$ cat src/rtl/uart_pkg.sv
`default_nettype none
// ============================================================================
// Module      : uart_pkg
// Description : Constants and types shared by the UART receiver and
//               transmitter. Both directions take their bit period from
//               UART_BIT_CLKS_DEFAULT, so a single link speed serves both.
// Contents    : rx_state_e (receiver state encoding)
//               UART_BIT_CLKS_DEFAULT (CLOCK_50 cycles per bit)
//               UART_DATA_BITS (data bits per frame)
// Revision    : 1.0 - initial release
// ============================================================================
package uart_pkg;

  localparam int UART_BIT_CLKS_DEFAULT = 43400;
  localparam int UART_DATA_BITS        = 8;

  // PARITY only appears in the receiver when UART_RX_PARITY_EN is defined;
  // the encoding is fixed here so both builds share one type.
  typedef enum logic [2:0] {
    IDLE      = 3'd0,
    START     = 3'd1,
    DATA      = 3'd2,
    PARITY    = 3'd3,
    STOP      = 3'd4,
    WAIT_HIGH = 3'd5
  } rx_state_e;

endpackage : uart_pkg
`default_nettype wire

$ cat src/rtl/uart_bit_timer.sv
`default_nettype none
// ============================================================================
// Module      : uart_bit_timer
// Description : Loadable down-counter for UART bit timing. Counts down from
//               the loaded value to zero; expire_o is high while the count
//               is zero, so a reload on expiry gives a period of
//               load_val_i + 1 cycles with no drift.
// Ports       : clk_i      - clock, rising edge
//               rst_ni     - asynchronous active-low reset
//               load_i     - reload the counter with load_val_i
//               load_val_i - value to load (cycles until expiry minus one)
//               expire_o   - count has reached zero
// Revision    : 1.0 - initial release
// ============================================================================
module uart_bit_timer
  import uart_pkg::*;
#(
  parameter int BIT_CLKS = UART_BIT_CLKS_DEFAULT
) (
  input  logic                        clk_i,
  input  logic                        rst_ni,
  input  logic                        load_i,
  input  logic [$clog2(BIT_CLKS)-1:0] load_val_i,
  output logic                        expire_o
);

  localparam int c_w = $clog2(BIT_CLKS);

  logic [c_w-1:0] count_q;

  always_ff @(posedge clk_i or negedge rst_ni) begin
    if (!rst_ni) begin
      count_q <= '0;
    end else if (load_i) begin
      count_q <= load_val_i;
    end else if (count_q != '0) begin
      count_q <= count_q - c_w'(1);
    end
  end

  assign expire_o = (count_q == '0);

endmodule : uart_bit_timer
`default_nettype wire

$ cat src/rtl/uart_rx.sv
`default_nettype none
// ============================================================================
// Module      : uart_rx
// Description : UART serial receiver, 8N1 (or 8E1 with UART_RX_PARITY_EN).
//               Synchronises rx, finds the start edge, samples each bit at
//               its centre and presents the byte with a one-cycle valid
//               strobe plus per-frame error flags.
// Macro       : UART_RX_PARITY_EN - adds an even parity bit (11-bit frames)
//               and drives parity_err; otherwise parity_err is tied to 0.
// Ports       : CLOCK_50   - system clock, rising edge
//               Reset_n    - asynchronous active-low reset
//               rx         - serial line, idle high, asynchronous
//               data       - last received byte
//               valid      - one-cycle pulse when data/flags update
//               frame_err  - stop bit of the frame in data was low
//               parity_err - parity mismatch for the frame in data
//               busy       - receiver is not idle
// Revision    : 1.0 - initial release
// ============================================================================
module uart_rx
  import uart_pkg::*;
#(
  parameter int BIT_CLKS = UART_BIT_CLKS_DEFAULT
) (
  input  logic                      CLOCK_50,
  input  logic                      Reset_n,
  input  logic                      rx,
  output logic [UART_DATA_BITS-1:0] data,
  output logic                      valid,
  output logic                      frame_err,
  output logic                      parity_err,
  output logic                      busy
);

  localparam int             c_tw        = $clog2(BIT_CLKS);
  localparam int             c_iw        = $clog2(UART_DATA_BITS);
  // Timer loads are "cycles until next sample minus one".
  localparam logic [c_tw-1:0] c_half_load = c_tw'(BIT_CLKS / 2 - 1);
  localparam logic [c_tw-1:0] c_full_load = c_tw'(BIT_CLKS - 1);
  localparam logic [c_iw-1:0] c_last_idx  = c_iw'(UART_DATA_BITS - 1);

  // --------------------------------------------------------------------------
  // Input synchroniser, reset to the idle-line level so a reset never looks
  // like a start edge by itself.
  // --------------------------------------------------------------------------
  logic [1:0] sync_q;
  logic       rxs;

  always_ff @(posedge CLOCK_50 or negedge Reset_n) begin
    if (!Reset_n) begin
      sync_q <= 2'b11;
    end else begin
      sync_q <= {sync_q[0], rx};
    end
  end

  assign rxs = sync_q[1];

  // --------------------------------------------------------------------------
  // Bit timer
  // --------------------------------------------------------------------------
  logic            tmr_load;
  logic [c_tw-1:0] tmr_val;
  logic            tmr_expire;

  uart_bit_timer #(
    .BIT_CLKS (BIT_CLKS)
  ) u_bit_timer (
    .clk_i      (CLOCK_50),
    .rst_ni     (Reset_n),
    .load_i     (tmr_load),
    .load_val_i (tmr_val),
    .expire_o   (tmr_expire)
  );

  // --------------------------------------------------------------------------
  // State and datapath registers
  // --------------------------------------------------------------------------
  rx_state_e                 state_q, state_d;
  logic [c_iw-1:0]           idx_q, idx_d;
  logic [UART_DATA_BITS-1:0] shift_q, shift_d;
  logic [UART_DATA_BITS-1:0] data_q, data_d;
  logic                      valid_q, valid_d;
  logic                      ferr_q, ferr_d;
`ifdef UART_RX_PARITY_EN
  logic                      perr_q, perr_d;
  logic                      par_bad_q, par_bad_d;
`endif

  always_ff @(posedge CLOCK_50 or negedge Reset_n) begin
    if (!Reset_n) begin
      state_q   <= IDLE;
      idx_q     <= '0;
      shift_q   <= '0;
      data_q    <= '0;
      valid_q   <= 1'b0;
      ferr_q    <= 1'b0;
`ifdef UART_RX_PARITY_EN
      perr_q    <= 1'b0;
      par_bad_q <= 1'b0;
`endif
    end else begin
      state_q   <= state_d;
      idx_q     <= idx_d;
      shift_q   <= shift_d;
      data_q    <= data_d;
      valid_q   <= valid_d;
      ferr_q    <= ferr_d;
`ifdef UART_RX_PARITY_EN
      perr_q    <= perr_d;
      par_bad_q <= par_bad_d;
`endif
    end
  end

  // --------------------------------------------------------------------------
  // Next-state logic. Every sample point reloads the timer with a full bit
  // period; entry to START loads half a period to land on the bit centre.
  // --------------------------------------------------------------------------
  always_comb begin
    state_d   = state_q;
    idx_d     = idx_q;
    shift_d   = shift_q;
    data_d    = data_q;
    valid_d   = 1'b0;
    ferr_d    = ferr_q;
`ifdef UART_RX_PARITY_EN
    perr_d    = perr_q;
    par_bad_d = par_bad_q;
`endif
    tmr_load  = 1'b0;
    tmr_val   = c_full_load;

    unique case (state_q)
      IDLE: begin
        if (!rxs) begin
          state_d  = START;
          tmr_load = 1'b1;
          tmr_val  = c_half_load;
        end
      end

      START: begin
        if (tmr_expire) begin
          if (!rxs) begin
            state_d  = DATA;
            idx_d    = '0;
            tmr_load = 1'b1;
          end else begin
            // Start bit did not survive to its centre: treat as a glitch.
            state_d = IDLE;
          end
        end
      end

      DATA: begin
        if (tmr_expire) begin
          shift_d  = {rxs, shift_q[UART_DATA_BITS-1:1]};
          tmr_load = 1'b1;
          if (idx_q == c_last_idx) begin
`ifdef UART_RX_PARITY_EN
            state_d = PARITY;
`else
            state_d = STOP;
`endif
          end else begin
            idx_d = idx_q + c_iw'(1);
          end
        end
      end

`ifdef UART_RX_PARITY_EN
      PARITY: begin
        if (tmr_expire) begin
          // Even parity: data bits plus parity bit must XOR to zero.
          par_bad_d = (^shift_q) ^ rxs;
          tmr_load  = 1'b1;
          state_d   = STOP;
        end
      end
`endif

      STOP: begin
        if (tmr_expire) begin
          data_d  = shift_q;
          ferr_d  = ~rxs;
          valid_d = 1'b1;
`ifdef UART_RX_PARITY_EN
          perr_d  = par_bad_q;
`endif
          // A low stop bit means a break or stuck line; wait for it to
          // return high so it is not taken as the next start edge.
          state_d = rxs ? IDLE : WAIT_HIGH;
        end
      end

      WAIT_HIGH: begin
        if (rxs) begin
          state_d = IDLE;
        end
      end

      default: begin
        state_d = IDLE;
      end
    endcase
  end

  // --------------------------------------------------------------------------
  // Outputs
  // --------------------------------------------------------------------------
  assign data      = data_q;
  assign valid     = valid_q;
  assign frame_err = ferr_q;
  assign busy      = (state_q != IDLE);
`ifdef UART_RX_PARITY_EN
  assign parity_err = perr_q;
`else
  assign parity_err = 1'b0;
`endif

endmodule : uart_rx
`default_nettype wire

$ cat config.mk
export PLATFORM = asap7
export DESIGN_NAME = uart_rx
export DESIGN_NICKNAME = d
export VERILOG_FILES = /design/src/rtl/uart_pkg.sv /design/src/rtl/uart_bit_timer.sv /design/src/rtl/uart_rx.sv
export SDC_FILE = /design/constraint.sdc
export NUM_CORES = 1
export LEC_CHECK = 0
export BUFFER_PORTS_ARGS = -buffer_cell BUFx4_ASAP7_75t_R
export CORE_ASPECT_RATIO = 0.75
export CORE_MARGIN = 1.2
export CORE_UTILIZATION = 45
export CORNER = BC
export DETAILED_ROUTE_END_ITERATION = 8
export GPL_ROUTABILITY_DRIVEN = 0
export HOLD_SLACK_MARGIN = 8.0
export SYNTH_ARGS = -nofsm -noshare
export SYNTH_HDL_FRONTEND = slang
export SYNTH_SLANG_ARGS = --single-unit
export TNS_END_PERCENT = 20
$ cat constraint.sdc
# times in ps, capacitances in fF
create_clock -name CLOCK_50 -period 540 [get_ports CLOCK_50]
set_clock_uncertainty 10 [all_clocks]
set_input_delay 54 -clock CLOCK_50 [delete_from_list [all_inputs] [get_ports CLOCK_50]]
set_output_delay 54 -clock CLOCK_50 [all_outputs]
set_load 0.5 [all_outputs]
==> flow_metrics.tcl, run 1 <==
set metrics [dict create \
    seq_area_frac_synth_pct 50.9 \
    yosys.area.top_type "DFFASRHQNx1" \
    hp-class "primary input to asynchronous set/reset pin" \
    yosys_warnings 1 \
    die_area_um2 116 \
    leakage_nw 18.6 \
    drt-pass1-iter-count 3 \
    syn_area_um2 31.3 \
    cts.sinks 42 \
    rsz0062_at_grt "no" \
    htreeDepth 2 \
    nets 261 \
    power_density_nw_per_um2 3650 \
    post_drt_via_cell_ratio 6.41 \
    dieHeight_um 9.62 \
    yosys-top-cells-area "DFFASRHQNx1 (51%), AND2x2 (5.6%), AOI21x1 (5.2%)" \
    crit_fanout 18 \
    clk_latency_ps 39 \
    drtIter0Drc 60 \
    clk_pin_slew_ps 25 \
    dpl.hpwl_um 351 \
    syn_avg_cell_area_um2 0.153 \
    io_pins 15 \
    finalNonFillerCells 310 \
    setup_viol_count_final 0 \
    antenna_left 0 \
    multi_input_area_um2 13.4 \
    antenna_cells 0 \
    worstMarginPinSlew_ps 78.6 \
    peakVddDrop_v 0.000977 \
    status "finished clean" \
    die_w_um 12.0 \
    hold-worst-slack_ps 14.0 \
    slew_headroom_pct 75.4 \
    area_growth_pct 14.0 \
    clock_path_buffers 2 \
    cp-end-kind "register" \
    fin_util_pct 53.1 \
    wl_per_cell_um 1.60 \
    grt_pass1_vias 1679 \
    ys_types 33 \
    numCtsBuffers 5 \
    drt_wl_total_um 495 \
    core_area_um2 67.1 \
    ff_latch_area_um2 15.9 \
    max_freq_mhz 3630 \
    grtUsageTotal_pct 5.45 \
    nFillCells 350 \
    fp-row-count 26 \
    syn_inst 204 \
    final_cell_mix "DFFASRHQNx1 (42), TIEHIx1 (42), INVx1 (21)" \
    cts_tree "built" \
    grt-ovfl-total 0 \
    drc 0 \
    crit_arrival_ps 291 \
    slew_violations 0 \
    drive_gt1_share_pct 26.7 \
    hold_violations 0 \
    num_vias 1986 \
    worstPathRequired_ps 556 \
    grt_max_degree 43 \
    grt_pass1_wl_um 806 \
    portBuffers 13 \
    maxCapViolations 0 \
    crit_type "register to register" \
    initial_utilization_pct 46.6 \
    setup_tns_ps 0 \
    worstSetupStartpointType "register" \
    period_share_pct 51.0 \
    ys_seq_elements 42 \
    synth.top_cell.area_share_pct 50.9 \
    placedCellCount 302 \
    cts-root-buf "BUFx2" \
    min_period_ps 275 \
    cts.repair_timing.setup_buffer_count 0 \
]
==> synth_stat cells <==
cell / n
OAI21x1: 5
AO32x1: 1
DFFASRHQNx1: 42
AOI211x1: 1
TIELOx1: 1
AO21x1: 11
BUFx2: 6
AND4x2: 1
AOI21x1: 14
OA21x2: 16
INVx5: 1
NAND2x1: 12
NAND2x2: 2
AND3x1: 12
AND2x2: 20
OR4x1: 1
OAI22x1: 1
NOR2x1: 5
OR3x1: 6
XNOR2x2: 3
OR2x2: 2
NAND3x1: 2
OA211x2: 1
OR5x1: 1
AND5x1: 3
TIEHIx1: 1
AND5x2: 1
BUFx6f: 1
AO221x1: 1
AND4x1: 7
BUFx12f: 1
OR4x2: 1
INVx1: 21
==> worst max-delay path, stage by stage, from the launching register on <==
cell and delay (ps):
DFFASRHQNx1 62, AND4x2 40, AND5x2 40, NAND2x2 21
OR4x2 41, INVx5 17, AND2x2 19, AO21x1 11
==> kinds of logic after synthesis <==
logic type      synth area share (%)
xor+xnor                        1.54
buf+inv                         5.97
compound gates                  17.6
flops                           50.9
simple gates                    23.7
other cells                    0.280
==> final cells by class <==
cell class	instances	area share (%)
clock buffers	7	1.43
well taps	52	4.25
tie cells	43	5.28
repair buffers	14	3.93
multi-input cells	130	37.6
inverters	22	2.86
flip-flops and latches	42	44.7
==> state kept, by name (all words and copies together) (netlist names) <==
name / cells
u_bit_timer.count_q: 16
data: 8
shift_q: 8
idx_q: 3
state_q: 3
sync_q: 2
frame_err: 1
valid: 1
==> timing repair <==
action                                  in CTS  in global routing
gates resized for setup                      0                  0
endpoints found under the setup margin       0                  0
endpoints found under the hold margin        1                  0
hold buffers                                 1                  0
==> final timing paths <==
kind / depth (start not counted) / start / slack [ps] / end
hold reg to reg: 1 / sync_q[0] / 21 / sync_q[1]
max in group asynchronous: 1 / Reset_n / 465 / sync_q[0]
min in group CLOCK_50: 2 / rx / 18 / sync_q[0]
hold / removal: 1 / Reset_n / 14 / u_bit_timer.count_q[3]
setup / recovery: 7 / u_bit_timer.count_q[10] / 265 / frame_err
setup reg to reg: 7 / u_bit_timer.count_q[10] / 265 / frame_err
==> report_power, final <==
| group | internal (mW) | switching [mW] | total (mW) |
|---|---|---|---|
| logic | 0.000860 | 0.00543 | 0.00631 |
| registers | 0.0712 | 0.000423 | 0.0716 |
| clock network | 0.0173 | 0.0348 | 0.0521 |
==> stage by stage <==
step	cell area [um^2]	worst slack, ps	power, mW
after global routing	35.6	258	0.135
after global placement	35.1	271	0.0802
after CTS	35.6	266	0.132
after floorplan	33.1	299	0.0776
final	35.6	265	0.130
after detailed placement	35.1	270	0.0802
==> per-layer routing <==
layer  wire, um  share of wire (%)  track usage (%)  vias up
M7            0                  0                0        -
M6            0                  0                0        0
M5           10                2.0             1.53        0
M4           37                7.5             1.83       13
M3          211                 43             8.90       83
M2          236                 48             14.5     1134
M1            -                  -                -      756
Note: power is estimated with default switching activity, not from simulation.
==> inputs of run 2 (changes only) <==
--- a/config.mk
+++ b/config.mk
@@ -13,6 +13,7 @@
 export DETAILED_ROUTE_END_ITERATION = 8
 export GPL_ROUTABILITY_DRIVEN = 0
 export HOLD_SLACK_MARGIN = 8.0
+export PLACE_DENSITY = 0.66
 export SYNTH_ARGS = -nofsm -noshare
 export SYNTH_HDL_FRONTEND = slang
 export SYNTH_SLANG_ARGS = --single-unit
==> constraint.sdc (replaced) <==
# times in ps, capacitances in fF
create_clock -name CLOCK_50 -period 240 [get_ports CLOCK_50]
set_clock_uncertainty 10 [all_clocks]
set_input_delay 24 -clock CLOCK_50 [delete_from_list [all_inputs] [get_ports CLOCK_50]]
set_output_delay 24 -clock CLOCK_50 [all_outputs]
set_load 0.5 [all_outputs]
==> run 2 against run 1 <==
- die area unchanged
- worst setup slack worse by 260 ps
- total power rose to 2.6 times the previous value
- global-route usage up 0.47 points
- final area up 6.1%
- critical path depth unchanged
- largest power group is now clock
==> flow_metrics.tcl, run 2 (synthesized netlist as in run 1, its figures left out) <==
set metrics [dict create \
    status "finished clean" \
    maxCapViolations 0 \
    cp-end-kind "register" \
    numCtsBuffers 5 \
    setup_viol_count_final 0 \
    p_seq_share_pct 46.6 \
    cts.repair_timing.setup_buffer_count 0 \
    reg2reg_depth 7 \
    nFillCells 373 \
    p_sw_share_pct 29.6 \
    cts-root-buf "BUFx2" \
    post_drt_via_cell_ratio 6.22 \
    crit_arrival_ps 253 \
    p_switching_uw 102 \
    grt_max_degree 41 \
    cts_tree "built" \
    slew_headroom_pct 58.8 \
    drive_gt1_share_pct 32.7 \
    portBuffers 13 \
    worstSetupStartpointType "register" \
    fp-row-count 26 \
    initial_utilization_pct 46.6 \
    p_int_uw 243 \
    hp-class "primary input to register" \
    drt_wl_total_um 513 \
    min_period_ps 235 \
    pre_cts_slack_ps 11.1 \
    wl_m3_um 230 \
    htreeDepth 2 \
    crit_type "register to register" \
    antenna_cells 0 \
    p_clk_share_pct 48.1 \
    die_w_um 12.0 \
    drt-pass1-iter-count 3 \
    setup_slack_ps 5.37 \
    clock_path_buffers 2 \
    largest_reg_flops 16 \
    core_area_um2 67.1 \
    peakVddDrop_v 0.00253 \
    max_freq_mhz 4260 \
    whs_path_depth 4 \
    leakage_nw 21.2 \
    worstPathRequired_ps 258 \
    cts.sinks 42 \
    drtIter0Drc 118 \
    worstMarginPinSlew_ps 132 \
    final_cell_mix "DFFASRHQNx1 (42), TIEHIx1 (42), INVx1 (21)" \
    setup_tns_ps 0 \
    io_pins 15 \
    hold_violations 0 \
    rrSetupSlack_ps 5 \
    num_vias 2071 \
    die_area_um2 116 \
    dieHeight_um 9.62 \
    grt-ovfl-total 0 \
    nets 283 \
    rsz0062_at_grt "no" \
    fin_util_pct 56.4 \
    wirelength_m2_um 230 \
    grt_pass1_vias 1828 \
    place_area_um2 36.4 \
    p_comb_share_pct 5.2 \
    wl_m4_um 40 \
    grtUsageTotal_pct 5.92 \
    wl_per_cell_um 1.54 \
    hold-worst-slack_ps 11.5 \
    grt_pass1_wl_um 872 \
    slew_violations 0 \
    period_share_pct 97.8 \
    cp-startpoint "u_bit_timer.count_q[12]" \
    regMostFlops "u_bit_timer.count_q" \
    crit_fanout 18 \
    power_density_nw_per_um2 9110 \
    dpl.hpwl_um 365 \
    drc 0 \
    area_growth_pct 20.9 \
    clk_latency_ps 40 \
    clk_pin_slew_ps 29 \
    antenna_left 0 \
    regToRegStartpoint "u_bit_timer.count_q[12]" \
    final_cell_area_um2 37.8 \
    min-delay-start "rx" \
]
## run 2: changes by cell type in the layout (fill, tap and decap cells not counted), sizes merged
cell,previous run,this run
BUF,21,43
INV,22,23
## run 2: area by class of cell
type / count / area [um^2] / share of cell area, %
Clock buffer: 7 / 0.773 / 2.04
Clock inverter: 1 / 0.0875 / 0.231
Inverter: 22 / 1.02 / 2.70
Multi-Input combinational cell: 130 / 13.4 / 35.4
Sequential cell: 42 / 15.9 / 42.1
Tap cell: 52 / 1.52 / 4.01
Tie cell: 43 / 1.88 / 4.97
Timing Repair Buffer: 36 / 3.22 / 8.52
## run 2: path summary, 6_finish.rpt
check	end
setup / recovery	frame_err
setup reg to reg	frame_err
hold reg to reg	sync_q[1]
max in group asynchronous	shift_q[5]
min in group asynchronous	sync_q[0]
hold / removal	sync_q[0]
## run 2: repair_timing
item | in CTS | in global routing
hold endpoints to repair | 43 | 0
hold buffers | 8 | 0
gates resized for setup | 0 | 0
## run 2: power groups by stage
| stage | clock [mW] | combinational (mW) | sequential, mW |
|---|---|---|---|
| final | 0.166 | 0.0180 | 0.161 |
| after global routing | 0.176 | 0.0196 | 0.161 |
| after CTS | 0.168 | 0.0180 | 0.161 |
| after detailed placement | 0 | 0.0150 | 0.166 |
| after global placement | 0 | 0.0149 | 0.166 |
| after floorplan | 0 | 0.00871 | 0.166 |
## run 2: layer usage
layer / track usage [%] / up-vias / part of all wire (%)
M1: - / 801 / -
M5: 1.79 / 0 / 2.1
M2: 14.7 / 1165 / 45
M4: 1.93 / 12 / 7.8
M3: 10.5 / 93 / 45
M7: 0 / - / 0
M6: 0 / 0 / 0
## run 2: critical path, cell delays in order, from the launching register on
cell         delay, ps
DFFASRHQNx1         51
AND4x2              37
AND5x2              30
NAND2x2              7
OR4x2               37
INVx5               16
AND2x2              19
AO21x1              11
## run 2: metrics by stage
stage,power (mW),instances
after floorplan,0.175,245
after global placement,0.181,317
after detailed placement,0.181,317
after CTS,0.347,333
after global routing,0.357,333
final,0.344,333
==> inputs of run 3 (changes only) <==
--- a/config.mk
+++ b/config.mk
@@ -6,6 +6,8 @@
 export NUM_CORES = 1
 export LEC_CHECK = 0
 export BUFFER_PORTS_ARGS = -buffer_cell BUFx4_ASAP7_75t_R
+export CELL_PAD_IN_SITES_DETAIL_PLACEMENT = 1
+export CELL_PAD_IN_SITES_GLOBAL_PLACEMENT = 1
 export CORE_ASPECT_RATIO = 0.75
 export CORE_MARGIN = 1.2
 export CORE_UTILIZATION = 45
@@ -13,7 +15,7 @@
 export DETAILED_ROUTE_END_ITERATION = 8
 export GPL_ROUTABILITY_DRIVEN = 0
 export HOLD_SLACK_MARGIN = 8.0
-export PLACE_DENSITY = 0.66
+export PLACE_DENSITY_LB_ADDON = 0.1
 export SYNTH_ARGS = -nofsm -noshare
 export SYNTH_HDL_FRONTEND = slang
 export SYNTH_SLANG_ARGS = --single-unit
==> run 3 against run 2 <==
- utilization decreased by 0.41 points
- highest routed layer unchanged
- critical path depth is 1 lower
- via count up 0.87%
- wire length up 11%
- clock power about the same
- largest power group unchanged
- die area unchanged
- critical path type unchanged
- cell count down 0.90%
- global-route usage is 0.38 points higher
- combinational power hardly changed
- sequential power is essentially flat
- clock-buffer cell count grew 1
- register-to-register slack is essentially flat
==> flow_metrics.tcl, run 3 (synthesized netlist as in run 1, its figures left out) <==
set metrics [dict create \
    die_w_um 12.0 \
    crit_arrival_ps 250 \
    post_drt_via_cell_ratio 6.33 \
    grt_pass1_wl_um 928 \
    final_cell_mix "DFFASRHQNx1 (42), TIEHIx1 (42), INVx1 (21)" \
    min_period_ps 234 \
    cts.repair_timing.setup_buffer_count 0 \
    m3_usage_pct 11.1 \
    hold_violations 0 \
    p_comb_share_pct 5.3 \
    setup_tns_ps 0 \
    endpoint "u_bit_timer.count_q[13]" \
    setup_viol_count_final 0 \
    maxCapViolations 0 \
    numCtsBuffers 5 \
    dieHeight_um 9.62 \
    dpl.hpwl_um 413 \
    clock_path_buffers 2 \
    htreeDepth 2 \
    p_seq_share_pct 47.0 \
    path_depth 6 \
    slowest_stage "DFFASRHQNx1" \
    slew_headroom_pct 57.6 \
    period_share_pct 97.4 \
    cp-startpoint "u_bit_timer.count_q[3]" \
    grt_pass1_vias 1913 \
    reg2reg_depth 6 \
    worstPathRequired_ps 257 \
    peakVddDrop_v 0.00396 \
    drive_gt1_share_pct 32.0 \
    crit_chain "AND5x1 -> AND2x2 -> BUFx3 -> OA211x2 -> OA21x2 -> OA21x2" \
    crit_path_max_incr_delay_ps 57 \
    rrSetupSlack_ps 6 \
    cts.sinks 42 \
    antenna_left 0 \
    power_density_nw_per_um2 9100 \
    drt-pass1-iter-count 4 \
    max_freq_mhz 4280 \
    p_sw_share_pct 28.4 \
    grt_max_degree 41 \
    nets 280 \
    worstMarginPinSlew_ps 136 \
    largest_reg_flops 16 \
    fin_total_pwr_uw 342 \
    fp-row-count 26 \
    die_area_um2 116 \
    crit_fanout 11 \
    cp-end-kind "register" \
    hp-class "primary input to register" \
    cts_tree "built" \
    regMostFlops "u_bit_timer.count_q" \
    p_clk_share_pct 47.7 \
    leakage_nw 20.7 \
    drc 0 \
    slew_violations 0 \
    crit_family "compound AO/OA/AOI/OAI gates" \
    drtIter0Drc 56 \
    num_vias 2089 \
    top_usage_layer "M2" \
    cp_num_buf_inv 1 \
    grt-ovfl-total 0 \
    p_switching_uw 96.9 \
    io_pins 15 \
    grtUsageTotal_pct 6.30 \
    cp_common_cell "OA21x2" \
    area_growth_pct 20.0 \
    core_area_um2 67.1 \
    clk_latency_ps 40 \
    portBuffers 13 \
    antenna_cells 0 \
    wl_per_cell_um 1.73 \
    r2r_end "u_bit_timer.count_q[13]" \
    rsz0062_at_grt "no" \
    clk_pin_slew_ps 27 \
    drt_wl_total_um 571 \
    use_m4_pct 1.86 \
    crit_type "register to register" \
    p_int_uw 245 \
    regToRegStartpoint "u_bit_timer.count_q[3]" \
    status "finished clean" \
    use_m2_pct 16.3 \
    ctsResizeCount 0 \
    worstSetupStartpointType "register" \
    cts-root-buf "BUFx2" \
    initial_utilization_pct 46.6 \
]
==> run 3: tightest hold or removal path: cells and delay by family <==
| kind | cells | cell delay [ps] |
|---|---|---|
| buffers and inverters | 4 | 52 |
==> run 3: how the worst min path moves through the flow <==
stage                           end  cells past startpoint     from  slack, ps
after floorplan           sync_q[0]                      0  Reset_n        -12
after global placement    sync_q[0]                      1       rx         20
after detailed placement  sync_q[0]                      1       rx         20
after CTS                 sync_q[0]                      4       rx         11
after global routing      sync_q[0]                      4       rx         11
final                     sync_q[0]                      4       rx         12
==> run 3: layer usage <==
layer  wire length, um  part of all wire, %  vias to the layer above
M7                   0                    0                        -
M6                   0                    0                        0
M1                   -                    -                      795
M2                 258                   45                     1182
M3                 254                   44                      100
M5                   9                  1.6                        0
M4                  49                  8.6                       12
==> run 3: power by group through the flow <==
stage | combinational (mW) | clock (mW) | sequential (mW)
4_1_cts | 0.0181 | 0.165 | 0.161
5_1_grt | 0.0198 | 0.172 | 0.161
2_1_floorplan | 0.00871 | 0 | 0.166
3_3_place_gp | 0.0150 | 0 | 0.166
3_5_place_dp | 0.0151 | 0 | 0.166
6_report | 0.0181 | 0.163 | 0.161
==> run 3: layout make-up <==
| cell class | count | area, um^2 |
|---|---|---|
| tap | 52 | 1.52 |
| multi-input combinational | 130 | 13.4 |
| fill | 479 | 29.6 |
| inverter | 22 | 1.02 |
| timing repair buffer | 33 | 2.96 |
| tie | 43 | 1.88 |
| clock buffer | 8 | 0.846 |
| sequential | 42 | 15.9 |
==> run 3: stage by stage <==
| step | hold WS, ps | worst slack, ps | instances | util (%) | instance area [um^2] |
|---|---|---|---|---|---|
| floorplan | -11.8 | 3.94 | 245 | - | 33.1 |
| global placement | 20.3 | 13.9 | 314 | 53.8 | 36.1 |
| detailed placement | 20.3 | 13.0 | 314 | 53.8 | 36.1 |
| CTS | 11.3 | 7.00 | 330 | 56.0 | 37.5 |
| global route | 11.5 | 2.70 | 330 | 56.0 | 37.5 |
| finish | 11.8 | 6.14 | 330 | 56.0 | 37.5 |
==> run 3: timing repair <==
action,CTS,global route
setup endpoints to repair,0,0
hold endpoints to repair,43,0
hold buffers,8,0
